<file path="src/rtl/banked_latch_pkg.sv">
`default_nettype none
// ============================================================================
// Module   : banked_latch_pkg
// Brief    : Shared FSM encoding, default sizes and select-range helper.
// Revision : 1.0  initial release
// ============================================================================
package banked_latch_pkg;

    typedef logic [1:0] state_t;

    localparam state_t ST_IDLE    = 2'd0;
    localparam state_t ST_PRESS   = 2'd1;
    localparam state_t ST_COMMIT  = 2'd2;
    localparam state_t ST_RELEASE = 2'd3;

    localparam int DEF_WIDTH           = 8;
    localparam int DEF_NUM_BANKS       = 4;
    localparam int DEF_DEBOUNCE_CYCLES = 16;
    localparam int DEF_SCAN_CYCLES     = 1_000_000;

    function automatic logic sel_in_range(input int unsigned sel, input int unsigned num_banks);
        return sel < num_banks;
    endfunction

endpackage
`default_nettype wire

</file>
<file path="src/rtl/banked_latch_register_btn_debounce.sv">
`default_nettype none
// ============================================================================
// Module   : btn_debounce
// Brief    : 2-flop synchroniser plus press/release debounce FSM; emits a
//            single-cycle commit pulse per accepted press.
// Revision : 1.0  initial release
// ============================================================================
module btn_debounce
    import banked_latch_pkg::*;
#(
    parameter int DEBOUNCE_CYCLES = DEF_DEBOUNCE_CYCLES
) (
    input  logic clk,
    input  logic rst_n,
    input  logic btn,
    output logic commit
);

    localparam int              CNT_W    = (DEBOUNCE_CYCLES > 1) ? $clog2(DEBOUNCE_CYCLES) : 1;
    localparam logic [CNT_W-1:0] CNT_LAST = CNT_W'(DEBOUNCE_CYCLES - 1);

    logic [1:0]       r_sync;
    state_t           r_state;
    logic [CNT_W-1:0] r_cnt;
    logic             w_btn_s;
    logic [CNT_W-1:0] w_cnt_inc;

    assign w_btn_s   = r_sync[1];
    // Saturating increment: the counter never wraps back to zero.
    assign w_cnt_inc = (r_cnt == CNT_LAST) ? r_cnt : r_cnt + CNT_W'(1);
    assign commit    = (r_state == ST_COMMIT);

    always_ff @(posedge clk or negedge rst_n) begin
        if (!rst_n) begin
            r_sync  <= 2'b00;
            r_state <= ST_IDLE;
            r_cnt   <= '0;
        end else begin
            r_sync <= {r_sync[0], btn};
            case (r_state)
                ST_IDLE: begin
                    if (w_btn_s) begin
                        r_cnt   <= '0;
                        r_state <= ST_PRESS;
                    end
                end
                ST_PRESS: begin
                    if (w_btn_s) begin
                        r_cnt <= w_cnt_inc;
                        if (w_cnt_inc == CNT_LAST) begin
                            r_state <= ST_COMMIT;
                        end
                    end else begin
                        r_state <= ST_IDLE;
                    end
                end
                ST_COMMIT: begin
                    r_cnt   <= '0;
                    r_state <= ST_RELEASE;
                end
                ST_RELEASE: begin
                    // A re-bounce restarts the release window instead of re-arming a write.
                    if (!w_btn_s) begin
                        r_cnt <= w_cnt_inc;
                        if (w_cnt_inc == CNT_LAST) begin
                            r_state <= ST_IDLE;
                        end
                    end else begin
                        r_cnt <= '0;
                    end
                end
                default: r_state <= ST_IDLE;
            endcase
        end
    end

endmodule
`default_nettype wire

</file>
<file path="src/rtl/banked_latch_register.sv">
`default_nettype none
// ============================================================================
// Module   : banked_latch_register
// Brief    : NUM_BANKS x WIDTH register file written once per debounced button
//            press, with a registered read mux. Optional macro AUTO_SCAN_EN adds
//            an auto-advancing display index (scan_en / scan_idx).
// Revision : 1.0  initial release
// ============================================================================
module banked_latch_register
    import banked_latch_pkg::*;
#(
    parameter int WIDTH           = DEF_WIDTH,
    parameter int NUM_BANKS       = DEF_NUM_BANKS,
    parameter int SEL_W           = $clog2(NUM_BANKS),
    parameter int DEBOUNCE_CYCLES = DEF_DEBOUNCE_CYCLES
`ifdef AUTO_SCAN_EN
    ,
    parameter int SCAN_CYCLES     = DEF_SCAN_CYCLES
`endif
) (
    input  logic                 clk,
    input  logic                 rst_n,
    input  logic                 btn,
    input  logic [SEL_W-1:0]     wr_sel,
    input  logic [WIDTH-1:0]     wr_data,
    input  logic [SEL_W-1:0]     rd_sel,
    output logic [WIDTH-1:0]     rd_data,
    output logic                 wr_done,
    output logic [NUM_BANKS-1:0] bank_valid
`ifdef AUTO_SCAN_EN
    ,
    input  logic                 scan_en,
    output logic [SEL_W-1:0]     scan_idx
`endif
);

    logic [WIDTH-1:0]     r_bank [NUM_BANKS];
    logic [WIDTH-1:0]     r_rd_data;
    logic                 r_wr_done;
    logic [NUM_BANKS-1:0] r_bank_valid;
    logic                 w_commit;
    logic                 w_wr_ok;
    logic                 w_rd_ok;
    logic [SEL_W-1:0]     w_rd_idx;

    btn_debounce #(
        .DEBOUNCE_CYCLES (DEBOUNCE_CYCLES)
    ) u_btn_debounce (
        .clk    (clk),
        .rst_n  (rst_n),
        .btn    (btn),
        .commit (w_commit)
    );

`ifdef AUTO_SCAN_EN
    localparam int               SCAN_W    = $clog2(SCAN_CYCLES + 1);
    localparam logic [SCAN_W-1:0] SCAN_LAST = SCAN_W'(SCAN_CYCLES - 1);
    localparam logic [SEL_W-1:0]  SEL_LAST  = SEL_W'(NUM_BANKS - 1);

    logic [SCAN_W-1:0] r_scan_cnt;
    logic [SEL_W-1:0]  r_scan_idx;

    always_ff @(posedge clk or negedge rst_n) begin
        if (!rst_n) begin
            r_scan_cnt <= '0;
            r_scan_idx <= '0;
        end else if (scan_en) begin
            if (r_scan_cnt == SCAN_LAST) begin
                r_scan_cnt <= '0;
                r_scan_idx <= (r_scan_idx == SEL_LAST) ? '0 : r_scan_idx + SEL_W'(1);
            end else begin
                r_scan_cnt <= r_scan_cnt + SCAN_W'(1);
            end
        end
    end

    assign scan_idx = r_scan_idx;
    assign w_rd_idx = scan_en ? r_scan_idx : rd_sel;
`else
    assign w_rd_idx = rd_sel;
`endif

    assign w_wr_ok = sel_in_range(32'(wr_sel), NUM_BANKS);
    assign w_rd_ok = sel_in_range(32'(w_rd_idx), NUM_BANKS);

    // The read samples the pre-write array, so a same-bank commit shows up one cycle later.
    always_ff @(posedge clk or negedge rst_n) begin
        if (!rst_n) begin
            for (int i = 0; i < NUM_BANKS; i++) begin
                r_bank[i] <= '0;
            end
            r_bank_valid <= '0;
            r_wr_done    <= 1'b0;
            r_rd_data    <= '0;
        end else begin
            r_wr_done <= w_commit;
            if (w_commit && w_wr_ok) begin
                r_bank[wr_sel]       <= wr_data;
                r_bank_valid[wr_sel] <= 1'b1;
            end
            r_rd_data <= w_rd_ok ? r_bank[w_rd_idx] : '0;
        end
    end

    assign rd_data    = r_rd_data;
    assign wr_done    = r_wr_done;
    assign bank_valid = r_bank_valid;

endmodule
`default_nettype wire

</file>
<file path="config.mk">
export PLATFORM = ihp-sg13g2
export DESIGN_NAME = banked_latch_register
export DESIGN_NICKNAME = d
export VERILOG_FILES = /design/src/rtl/banked_latch_pkg.sv /design/src/rtl/banked_latch_register_btn_debounce.sv /design/src/rtl/banked_latch_register.sv
export SDC_FILE = /design/constraint.sdc
export NUM_CORES = 1
export LEC_CHECK = 0
export BUFFER_PORTS_ARGS = -buffer_cell sg13g2_buf_2
export CAP_MARGIN = 40
export CORE_ASPECT_RATIO = 1.1
export CORE_MARGIN = 30
export CORE_UTILIZATION = 45
export DETAILED_ROUTE_END_ITERATION = 12
export GPL_TIMING_DRIVEN = 1
export PLACE_DENSITY_LB_ADDON = 0.3
export SYNTH_ARGS = -nofsm -noshare
export SYNTH_HDL_FRONTEND = slang
export SYNTH_SLANG_ARGS = --single-unit
</file>
<file path="constraint.sdc">
create_clock -name clk -period 2.33 [get_ports clk]
set_clock_uncertainty 0.1 [all_clocks]
set_input_delay 0.466 -clock clk [delete_from_list [all_inputs] [get_ports clk]]
set_output_delay 0.466 -clock clk [all_outputs]
set_load 0.01 [all_outputs]
</file>
==> out/results.txt, run 1 <==
Post CTS Setup Buffer Count: 0
WL final: 6258 um
dpl ws: 883.0 ps
die area: 0.02357 mm^2
LEAKAGE: 276.0 nW
Sw Ratio: 17.28%
Skew-Pair Late Insertion Delay: 230 ps
Buf/Inv on CP: 2
deepest clock path buffer count: 2
arrival time worst endpoint: 1360 ps
Worst-path clk slew: 50 ps
Post-CTS Resized: 0
Clock Sinks: 53
drt via density: 6.714
CTS H-tree depth: 3
RSZ-0062 raised after global routing: no
via count: 1,222
TNS Setup: 0 ps
CP delay by family, top: simple AND/OR/NAND/NOR gates
worst hold endpoint: u_btn_debounce.r_sync[1]$_DFF_PN0_
final setup fails: 0
fin crit share: 57.70%
total grt overflow: 0
Max Slew Vio Count: 0
GR Util All Layers: 3.885%
Antenna Cells: 0
first-pass GRT wire length: 9806 um
slowest CP cell: dfrbpq_1
hold_buf cts: 0
IO Port Bufs: 27
Crit path largest cell delay: 240 ps
TritonCTS Buffers: 9
critical path type: flip-flop to flip-flop
final net count: 196
FILL cells: 449
antenna violations before repair: 0
reg2reg start: u_btn_debounce.r_state[0]$_DFFE_PN0P_
minimum clock period: 1344 ps
hold path start: u_btn_debounce.r_sync[0]$_DFF_PN0_
Power Dens Cells: 538.2 mW/mm^2
Site Rows: 25
iteration-0 DRC count of the detailed router: 53
Worst Hold Class: flip-flop to flip-flop
core area: 0.008392 mm^2
Synth area leader: dfrbpq_1
DPL Wire Length: 4805 um
net switching power: 0.4039 mW
io pins: 28
Yosys Warn Count: 1
CP Data Required Time: 2350 ps
multi-input gate area in the final layout: 0.001239 mm^2
VDD IR max: 2.140 mV
FF-to-FF path depth: 5
run status: finished clean
most frequent cells in the layout: dfrbpq_1 (53), mux2_1 (33), buf_2 (27)
drt first pass iters: 4
Syn Inst Count: 136
Pint: 1.933 mW
DIE HEIGHT: 158.1 um
vias in the first global route: 1,375
TAP cells: 0
Startpoint Class: flip-flop
gpl congestion: 0.5241
register area share after synthesis: 66.01%
slew margin rel.: 86.79%
fmax: 743.8 MHz
Die X: 149.1 um
largest net degree at the start of global routing: 9
Crit Path Max Fanout: 7
Avg WL per Cell: 34.38 um
Unique masters post-synth: 21
total power: 2.337 mW
Clock Tree Root: buf_4
Reg power frac: 71.9%
Mean Syn Cell Area: 28.92 um^2
Seq cells post-synth: 53
Initial Util: 46.88%
smallest hold slack: 101.5 ps
critical path capture point type: flip-flop
fin util: 51.74%
FF-to-FF End: r_bank[0]$_DFFE_PN0P_
ratio of cells with drive above 1 in the final layout: 22.53%
CTS tree: done
cells along the critical path: nand2b_2 -> inv_1 -> and3_1 -> buf_1 -> mux2_1
Syn-to-layout area delta: 10.38%
Reg2Reg Setup Slack: 990 ps
DRC violations left: 0
max-fanout violation count: 0
Clk pwr share: 14.3%
post-synth top area share: 66.01%
FF+latch area: 0.002596 mm^2
number of max-cap violations: 0
Syn Nets: 151
combinational share of power: 13.8%
worst-margin pin slew: 331.2 ps
largest cells by area after synthesis: dfrbpq_1 (66%), mux2_1 (15%), mux4_1 (7.7%), buf_8 (1.2%), nand2b_1 (1.2%)
Final ANT Viol Nets: 0
Setup WS post-layout: 985.6 ps
most common cell after layout, fill and taps aside: dfrbpq_1
Worst Hold Depth: 0
Synth Cell Area: 0.003934 mm^2
Final Hold Fails: 0
through the flow:
stage | instance area [um^2] | instances
2_1_floorplan | 3934 | 136
3_3_place_gp | 4195 | 170
3_5_place_dp | 4195 | 170
4_1_cts | 4342 | 182
5_1_grt | 4342 | 182
6_report | 4342 | 182
sequential cells by signal, summed over array words and instances (netlist names):
register / flops
bank_valid: 4
u_btn_debounce.r_cnt: 4
u_btn_debounce.r_sync: 2
r_bank: 32
u_btn_debounce.r_state: 2
rd_data: 8
wr_done: 1
logic make-up (layout without fill, tap and decap cells):
kind of cell	count (synthesis)	count (layout)	share of synthesized area, %
buffers and inverters	10	56	2.491
and+or+nand+nor	24	24	6.227
AOI/OAI and AO/OA	8	8	2.305
DFF	53	53	66.01
muxes	41	41	22.97
power by group through the flow:
stage	clock network [mW]	logic, mW	registers [mW]
after floorplan	0	0.200	1.68
after global placement	0	0.312	1.69
after detailed placement	0	0.326	1.70
after CTS	0.346	0.328	1.68
after global routing	0.378	0.349	1.70
final	0.335	0.322	1.68
worst max path at each step:
stage / startpoint / end / slack [ps] / cells after the start
after floorplan: wr_sel[1] / r_bank[10]$_DFFE_PN0P_ / 1140 / 3
after global placement: wr_sel[1] / r_bank[19]$_DFFE_PN0P_ / 910 / 5
after detailed placement: wr_sel[1] / r_bank[15]$_DFFE_PN0P_ / 880 / 5
after CTS: u_btn_debounce.r_state[0]$_DFFE_PN0P_ / r_bank[0]$_DFFE_PN0P_ / 970 / 5
after global routing: u_btn_debounce.r_state[0]$_DFFE_PN0P_ / r_bank[0]$_DFFE_PN0P_ / 890 / 5
final: u_btn_debounce.r_state[0]$_DFFE_PN0P_ / r_bank[0]$_DFFE_PN0P_ / 990 / 5
routing by layer:
layer	routed length [um]	GRT usage (%)	vias up
Metal1	-	-	636
Metal2	3249	9.420	571
Metal3	2934	6.408	15
Metal4	74	0.05863	0
Metal5	0	0	-
cell type report:
type / instances / share of cell area (%)
sequential: 53 / 59.80
timing repair buffer: 39 / 7.647
inverter: 5 / 0.6268
multi-input combinational: 73 / 28.54
clock buffer: 9 / 3.009
clock inverter: 3 / 0.3761
synthesized netlist by cell type (all sizes together):
library cell  count
a21oi             2
a221oi            3
a22oi             1
and2              3
and3              2
buf               5
dfrbpq           53
inv               5
mux2             33
mux4              8
nand2             2
nand2b            6
nand4             2
nor2              2
nor3              2
o21ai             2
or2               5
Power figures use the tool's default switching activity.
==> inputs of run 2 (changes only) <==
clock period = 1.23 ns   (was 2.33 ns; I/O delays follow)
==> out/results.txt, run 2 (synthesis results as in run 1) <==
run status: finished clean
drt via density: 6.684 (-0.45%)
Max Slew Vio Count: 0 (unchanged)
Cell Area, Placed: 0.004262 mm^2 (+1.6%)
Reg power frac: 72.1% (+0.2 points)
slowest CP cell: dfrbpq_1
Final Cell Area: 0.004425 mm^2 (+1.9%)
total grt overflow: 0 (unchanged)
worst-margin pin slew: 232.5 ps (-98.72 ps)
gpl congestion: 0.5261 (+0.38%)
Clock Sinks: 53 (unchanged)
Power Dens Cells: 996.4 mW/mm^2 (+85%)
Syn-to-layout area delta: 12.50%
most flop-heavy register: r_bank
DRC violations left: 0 (unchanged)
Initial Util: 46.88% (unchanged)
io pins: 28 (unchanged)
Worst-path clk slew: 50 ps (about the same)
iteration-0 DRC count of the detailed router: 92 (+74%)
IO Port Bufs: 27 (unchanged)
GR Util All Layers: 3.685% (-0.20 points)
Clk pwr share: 14.0% (-0.3 points)
TAP cells: 0 (unchanged)
net switching power: 0.7399 mW (+83%)
Skew-Pair Late Insertion Delay: 230 ps (about the same)
hold path start: u_btn_debounce.r_sync[0]$_DFF_PN0_
smallest hold slack: 100.5 ps (-1.016 ps)
Startpoint Class: flip-flop
Die X: 149.1 um (unchanged)
CTS tree: done
worst hold endpoint: u_btn_debounce.r_sync[1]$_DFF_PN0_
RSZ-0062 raised after global routing: no
critical path capture point type: flip-flop
largest net degree at the start of global routing: 9 (unchanged)
final net count: 204 (+4.1%)
most common cell after layout, fill and taps aside: dfrbpq_1
Post CTS Setup Buffer Count: 0 (unchanged)
LEAKAGE: 270.3 nW (-2.1%)
Worst Hold Depth: 0 (unchanged)
cells along the critical path: nand2b_2 -> inv_1 -> and3_1 -> buf_1 -> mux2_1
vias in the first global route: 1,436 (+4.4%)
drt first pass iters: 4 (unchanged)
CTS H-tree depth: 3 (unchanged)
reg2reg start: u_btn_debounce.r_state[0]$_DFFE_PN0P_
Worst Hold Class: flip-flop to flip-flop
Clock Tree Root: buf_4
max-fanout violation count: 0 (unchanged)
Avg WL per Cell: 31.65 um (-8.0%)
final setup fails: 0 (unchanged)
Crit path largest cell delay: 230 ps (about the same)
combinational share of power: 13.9% (about the same)
Final Hold Fails: 0 (unchanged)
ratio of cells with drive above 1 in the final layout: 24.74% (+2.2 points)
core area: 0.008392 mm^2 (unchanged)
WL final: 6013 um (-3.9%)
VDD IR max: 7.370 mV (+240%)
Sw Ratio: 16.78% (-0.50 points)
DPL Wire Length: 4619 um (-3.9%)
via count: 1,270 (+3.9%)
TNS Setup: 0 ps (unchanged)
Antenna Cells: 0 (unchanged)
antenna violations before repair: 0 (unchanged)
fmax: 872.0 MHz (+17%)
max reg flops: 32 (unchanged)
Reg2Reg Setup Slack: 80 ps (-900 ps)
deepest clock path buffer count: 2 (unchanged)
die area: 0.02357 mm^2 (unchanged)
TritonCTS Buffers: 9 (unchanged)
arrival time worst endpoint: 1160 ps (-200 ps)
minimum clock period: 1147 ps (-197.6 ps)
critical path type: flip-flop to flip-flop
DIE HEIGHT: 158.1 um (unchanged)
first-pass GRT wire length: 9352 um (-4.6%)
slew margin rel.: 90.73% (+3.9 points)
fin util: 52.74% (+0.99 points)
FF-to-FF End: r_bank[19]$_DFFE_PN0P_
total power: 4.409 mW (+89%)
most frequent cells in the layout: dfrbpq_1 (53), mux2_1 (33), buf_2 (32)
Crit Path Max Fanout: 7 (unchanged)
fin crit share: 93.24% (+36 points)
CP Data Required Time: 1240 ps (-1110 ps)
number of max-cap violations: 0 (unchanged)
FF-to-FF path depth: 5 (unchanged)
Site Rows: 25 (unchanged)
Pint: 3.669 mW (+90%)
Final ANT Viol Nets: 0 (unchanged)
==> run 2: what timing repair did <==
action	in CTS	in global routing
hold endpoints to repair	1	0
resized for setup	0	0
hold buffers	1	0
==> run 2: worst max path at each step <==
stage | start | to | cells past startpoint
2_1_floorplan | u_btn_debounce.r_state[0]$_DFFE_PN0P_ | r_bank[10]$_DFFE_PN0P_ | 3
3_3_place_gp | wr_sel[1] | r_bank[15]$_DFFE_PN0P_ | 5
3_5_place_dp | u_btn_debounce.r_state[0]$_DFFE_PN0P_ | r_bank[21]$_DFFE_PN0P_ | 5
4_1_cts | u_btn_debounce.r_state[0]$_DFFE_PN0P_ | r_bank[21]$_DFFE_PN0P_ | 5
5_1_grt | u_btn_debounce.r_state[0]$_DFFE_PN0P_ | r_bank[22]$_DFFE_PN0P_ | 5
6_report | u_btn_debounce.r_state[0]$_DFFE_PN0P_ | r_bank[19]$_DFFE_PN0P_ | 5
==> run 2: per-stage QoR <==
stage	setup slack, ps	instances
6_report	83.19	190
5_1_grt	21.61	190
4_1_cts	76.69	190
3_5_place_dp	98.43	177
3_3_place_gp	129.7	177
2_1_floorplan	207.9	136
==> run 2: critical path, delay by kind of cell (launching register included) <==
| family | cells | cell delay [ps] |
|---|---|---|
| simple gates | 2 | 300 |
| flops | 1 | 230 |
| buf+inv | 2 | 220 |
| mux | 1 | 190 |
==> run 2: area by class of cell <==
| cell class | instances | area [um^2] |
|---|---|---|
| Clock buffer | 9 | 130.6 |
| Clock inverter | 3 | 16.33 |
| Fill cell | 460 | 3966 |
| Inverter | 5 | 27.22 |
| Multi-Input combinational cell | 73 | 1239 |
| Sequential cell | 53 | 2596 |
| Timing Repair Buffer | 47 | 415.5 |
==> run 2: power groups by stage <==
| stage | clock (mW) | combinational [mW] | sequential, mW |
|---|---|---|---|
| finish | 0.617 | 0.613 | 3.18 |
| global route | 0.705 | 0.663 | 3.22 |
| CTS | 0.649 | 0.628 | 3.18 |
| detailed placement | 0 | 0.619 | 3.22 |
| global placement | 0 | 0.600 | 3.19 |
| floorplan | 0 | 0.378 | 3.19 |
==> run 2: layer usage <==
layer | vias up | track usage (%) | wire length, um
Metal3 | 24 | 6.664 | 3031
Metal4 | 0 | 0.01954 | 128
Metal2 | 595 | 8.208 | 2853
Metal5 | - | 0 | 0
Metal1 | 651 | - | -
==> inputs of run 3 (changes only) <==
CTS_BUF_LIST = sg13g2_buf_2 sg13g2_buf_4 sg13g2_buf_8   (was not set)
clock period = 1.25 ns   (was 1.23 ns; I/O delays follow)
==> out/results.txt, run 3 (synthesis results as in run 1) <==
run status: finished clean
TAP cells: 0 (unchanged)
CP endpoint: r_bank[20]$_DFFE_PN0P_
CP Data Required Time: 1270 ps (+30 ps)
ratio of cells with drive above 1 in the final layout: 24.87% (+0.13 points)
RSZ-0062 raised after global routing: no
final setup fails: 0 (unchanged)
Max Slew Vio Count: 0 (unchanged)
LEAKAGE: 273.7 nW (+1.3%)
TritonCTS Buffers: 9 (unchanged)
smallest hold slack: 97.82 ps (-2.666 ps)
number of max-cap violations: 0 (unchanged)
DRC violations left: 0 (unchanged)
Worst Hold Class: flip-flop to flip-flop
first-pass GRT wire length: 9914 um (+6.0%)
Clock Sinks: 53 (unchanged)
most frequent cells in the layout: dfrbpq_1 (53), mux2_1 (33), buf_2 (32)
WL final: 6485 um (+7.8%)
Setup WS post-layout: 121.6 ps (+38.40 ps)
reg2reg start: u_btn_debounce.r_state[0]$_DFFE_PN0P_
Power Dens Cells: 986.5 mW/mm^2 (-0.99%)
Post-CTS Resized: 0 (unchanged)
Avg WL per Cell: 34.31 um (+8.4%)
critical path capture point type: flip-flop
Initial Util: 46.88% (unchanged)
Finished Layout Cells: 189 (-0.53%)
deepest clock path buffer count: 2 (unchanged)
Crit path largest cell delay: 230 ps (about the same)
iteration-0 DRC count of the detailed router: 56 (-39%)
CTS H-tree depth: 3 (unchanged)
critical path type: flip-flop to flip-flop
io pins: 28 (unchanged)
Startpoint Class: flip-flop
dpl ws: 133.4 ps (+34.96 ps)
Buf/Inv on CP: 2 (unchanged)
IO Port Bufs: 27 (unchanged)
worst-margin pin slew: 226.1 ps (-6.394 ps)
VDD IR max: 6.205 mV (-16%)
Final Cell Area: 0.004427 mm^2 (about the same)
DIE HEIGHT: 158.1 um (unchanged)
cells along the critical path: nand2b_2 -> inv_1 -> and3_1 -> buf_2 -> mux2_1
gpl congestion: 0.5249 (-0.23%)
Crit Path Max Fanout: 7 (unchanged)
vias in the first global route: 1,405 (-2.2%)
die area: 0.02357 mm^2 (unchanged)
Syn-to-layout area delta: 12.55% (about the same)
Reg2Reg Setup Slack: 120 ps (+40 ps)
FF-to-FF End: r_bank[20]$_DFFE_PN0P_
minimum clock period: 1128 ps (-18.40 ps)
CP delay by family, top: simple AND/OR/NAND/NOR gates
Final ANT Viol Nets: 0 (unchanged)
Final Hold Fails: 0 (unchanged)
Die X: 149.1 um (unchanged)
slew margin rel.: 90.98% (+0.25 points)
antenna violations before repair: 0 (unchanged)
Critical path origin: u_btn_debounce.r_state[0]$_DFFE_PN0P_
most common cell after layout, fill and taps aside: dfrbpq_1
Worst-path clk slew: 50 ps (about the same)
FF-to-FF path depth: 5 (unchanged)
most flop-heavy register: r_bank
final net count: 203 (-0.49%)
CTS tree: done
total power: 4.367 mW (-0.95%)
Skew-Pair Late Insertion Delay: 230 ps (about the same)
Cell Area, Placed: 0.004264 mm^2 (about the same)
via count: 1,243 (-2.1%)
FILL cells: 442 (-3.9%)
slowest CP cell: dfrbpq_1
fin util: 52.76% (about the same)
Inst Count DP: 176 (-0.56%)
fmax: 886.2 MHz (+1.6%)
core area: 0.008392 mm^2 (unchanged)
GR Util All Layers: 3.940% (+0.26 points)
number of cells on the critical path: 5 (unchanged)
max reg flops: 32 (unchanged)
largest net degree at the start of global routing: 9 (unchanged)
arrival time worst endpoint: 1150 ps (about the same)
total grt overflow: 0 (unchanged)
drt via density: 6.577 (-1.6%)
drt first pass iters: 4 (unchanged)
Site Rows: 25 (unchanged)
fin crit share: 90.27% (-3.0 points)
Antenna Cells: 0 (unchanged)
TNS Setup: 0 ps (unchanged)
DPL Wire Length: 4955 um (+7.3%)
Clock Tree Root: buf_4
max-fanout violation count: 0 (unchanged)
## run 3: timing repair
item / in CTS / in global routing
hold endpoints to repair: 1 / 0
hold buffers: 1 / 0
setup buffers: 0 / 0
## run 3: layout make-up
cell class | instances | area, um^2 | area share, %
clock inverter | 3 | 16.33 | 0.3689
multi-input combinational | 73 | 1239 | 27.99
timing repair buffer | 46 | 417.3 | 9.426
clock buffer | 9 | 130.6 | 2.951
sequential | 53 | 2596 | 58.65
inverter | 5 | 27.22 | 0.6148
## run 3: power by group
part	switching [mW]	total, mW	internal [mW]
clock network	0.350	0.623	0.273
logic	0.228	0.610	0.382
registers	0.178	3.13	2.96
## run 3: per-layer routing
| layer | up-vias | GRT usage, % | wire, um |
|---|---|---|---|
| Metal1 | 646 | - | - |
| Metal5 | - | 0 | 0 |
| Metal4 | 0 | 0 | 110 |
| Metal3 | 18 | 6.588 | 3025 |
| Metal2 | 579 | 9.498 | 3350 |
## run 3: worst min path at each step
stage,to,slack [ps],start,cells past startpoint
2_1_floorplan,u_btn_debounce.r_sync[1]$_DFF_PN0_,80,u_btn_debounce.r_sync[0]$_DFF_PN0_,0
3_3_place_gp,u_btn_debounce.r_sync[1]$_DFF_PN0_,90,u_btn_debounce.r_sync[0]$_DFF_PN0_,0
3_5_place_dp,u_btn_debounce.r_sync[1]$_DFF_PN0_,80,u_btn_debounce.r_sync[0]$_DFF_PN0_,0
4_1_cts,u_btn_debounce.r_sync[1]$_DFF_PN0_,100,u_btn_debounce.r_sync[0]$_DFF_PN0_,0
5_1_grt,r_bank[8]$_DFFE_PN0P_,100,wr_data[0],2
6_report,u_btn_debounce.r_sync[1]$_DFF_PN0_,100,u_btn_debounce.r_sync[0]$_DFF_PN0_,0
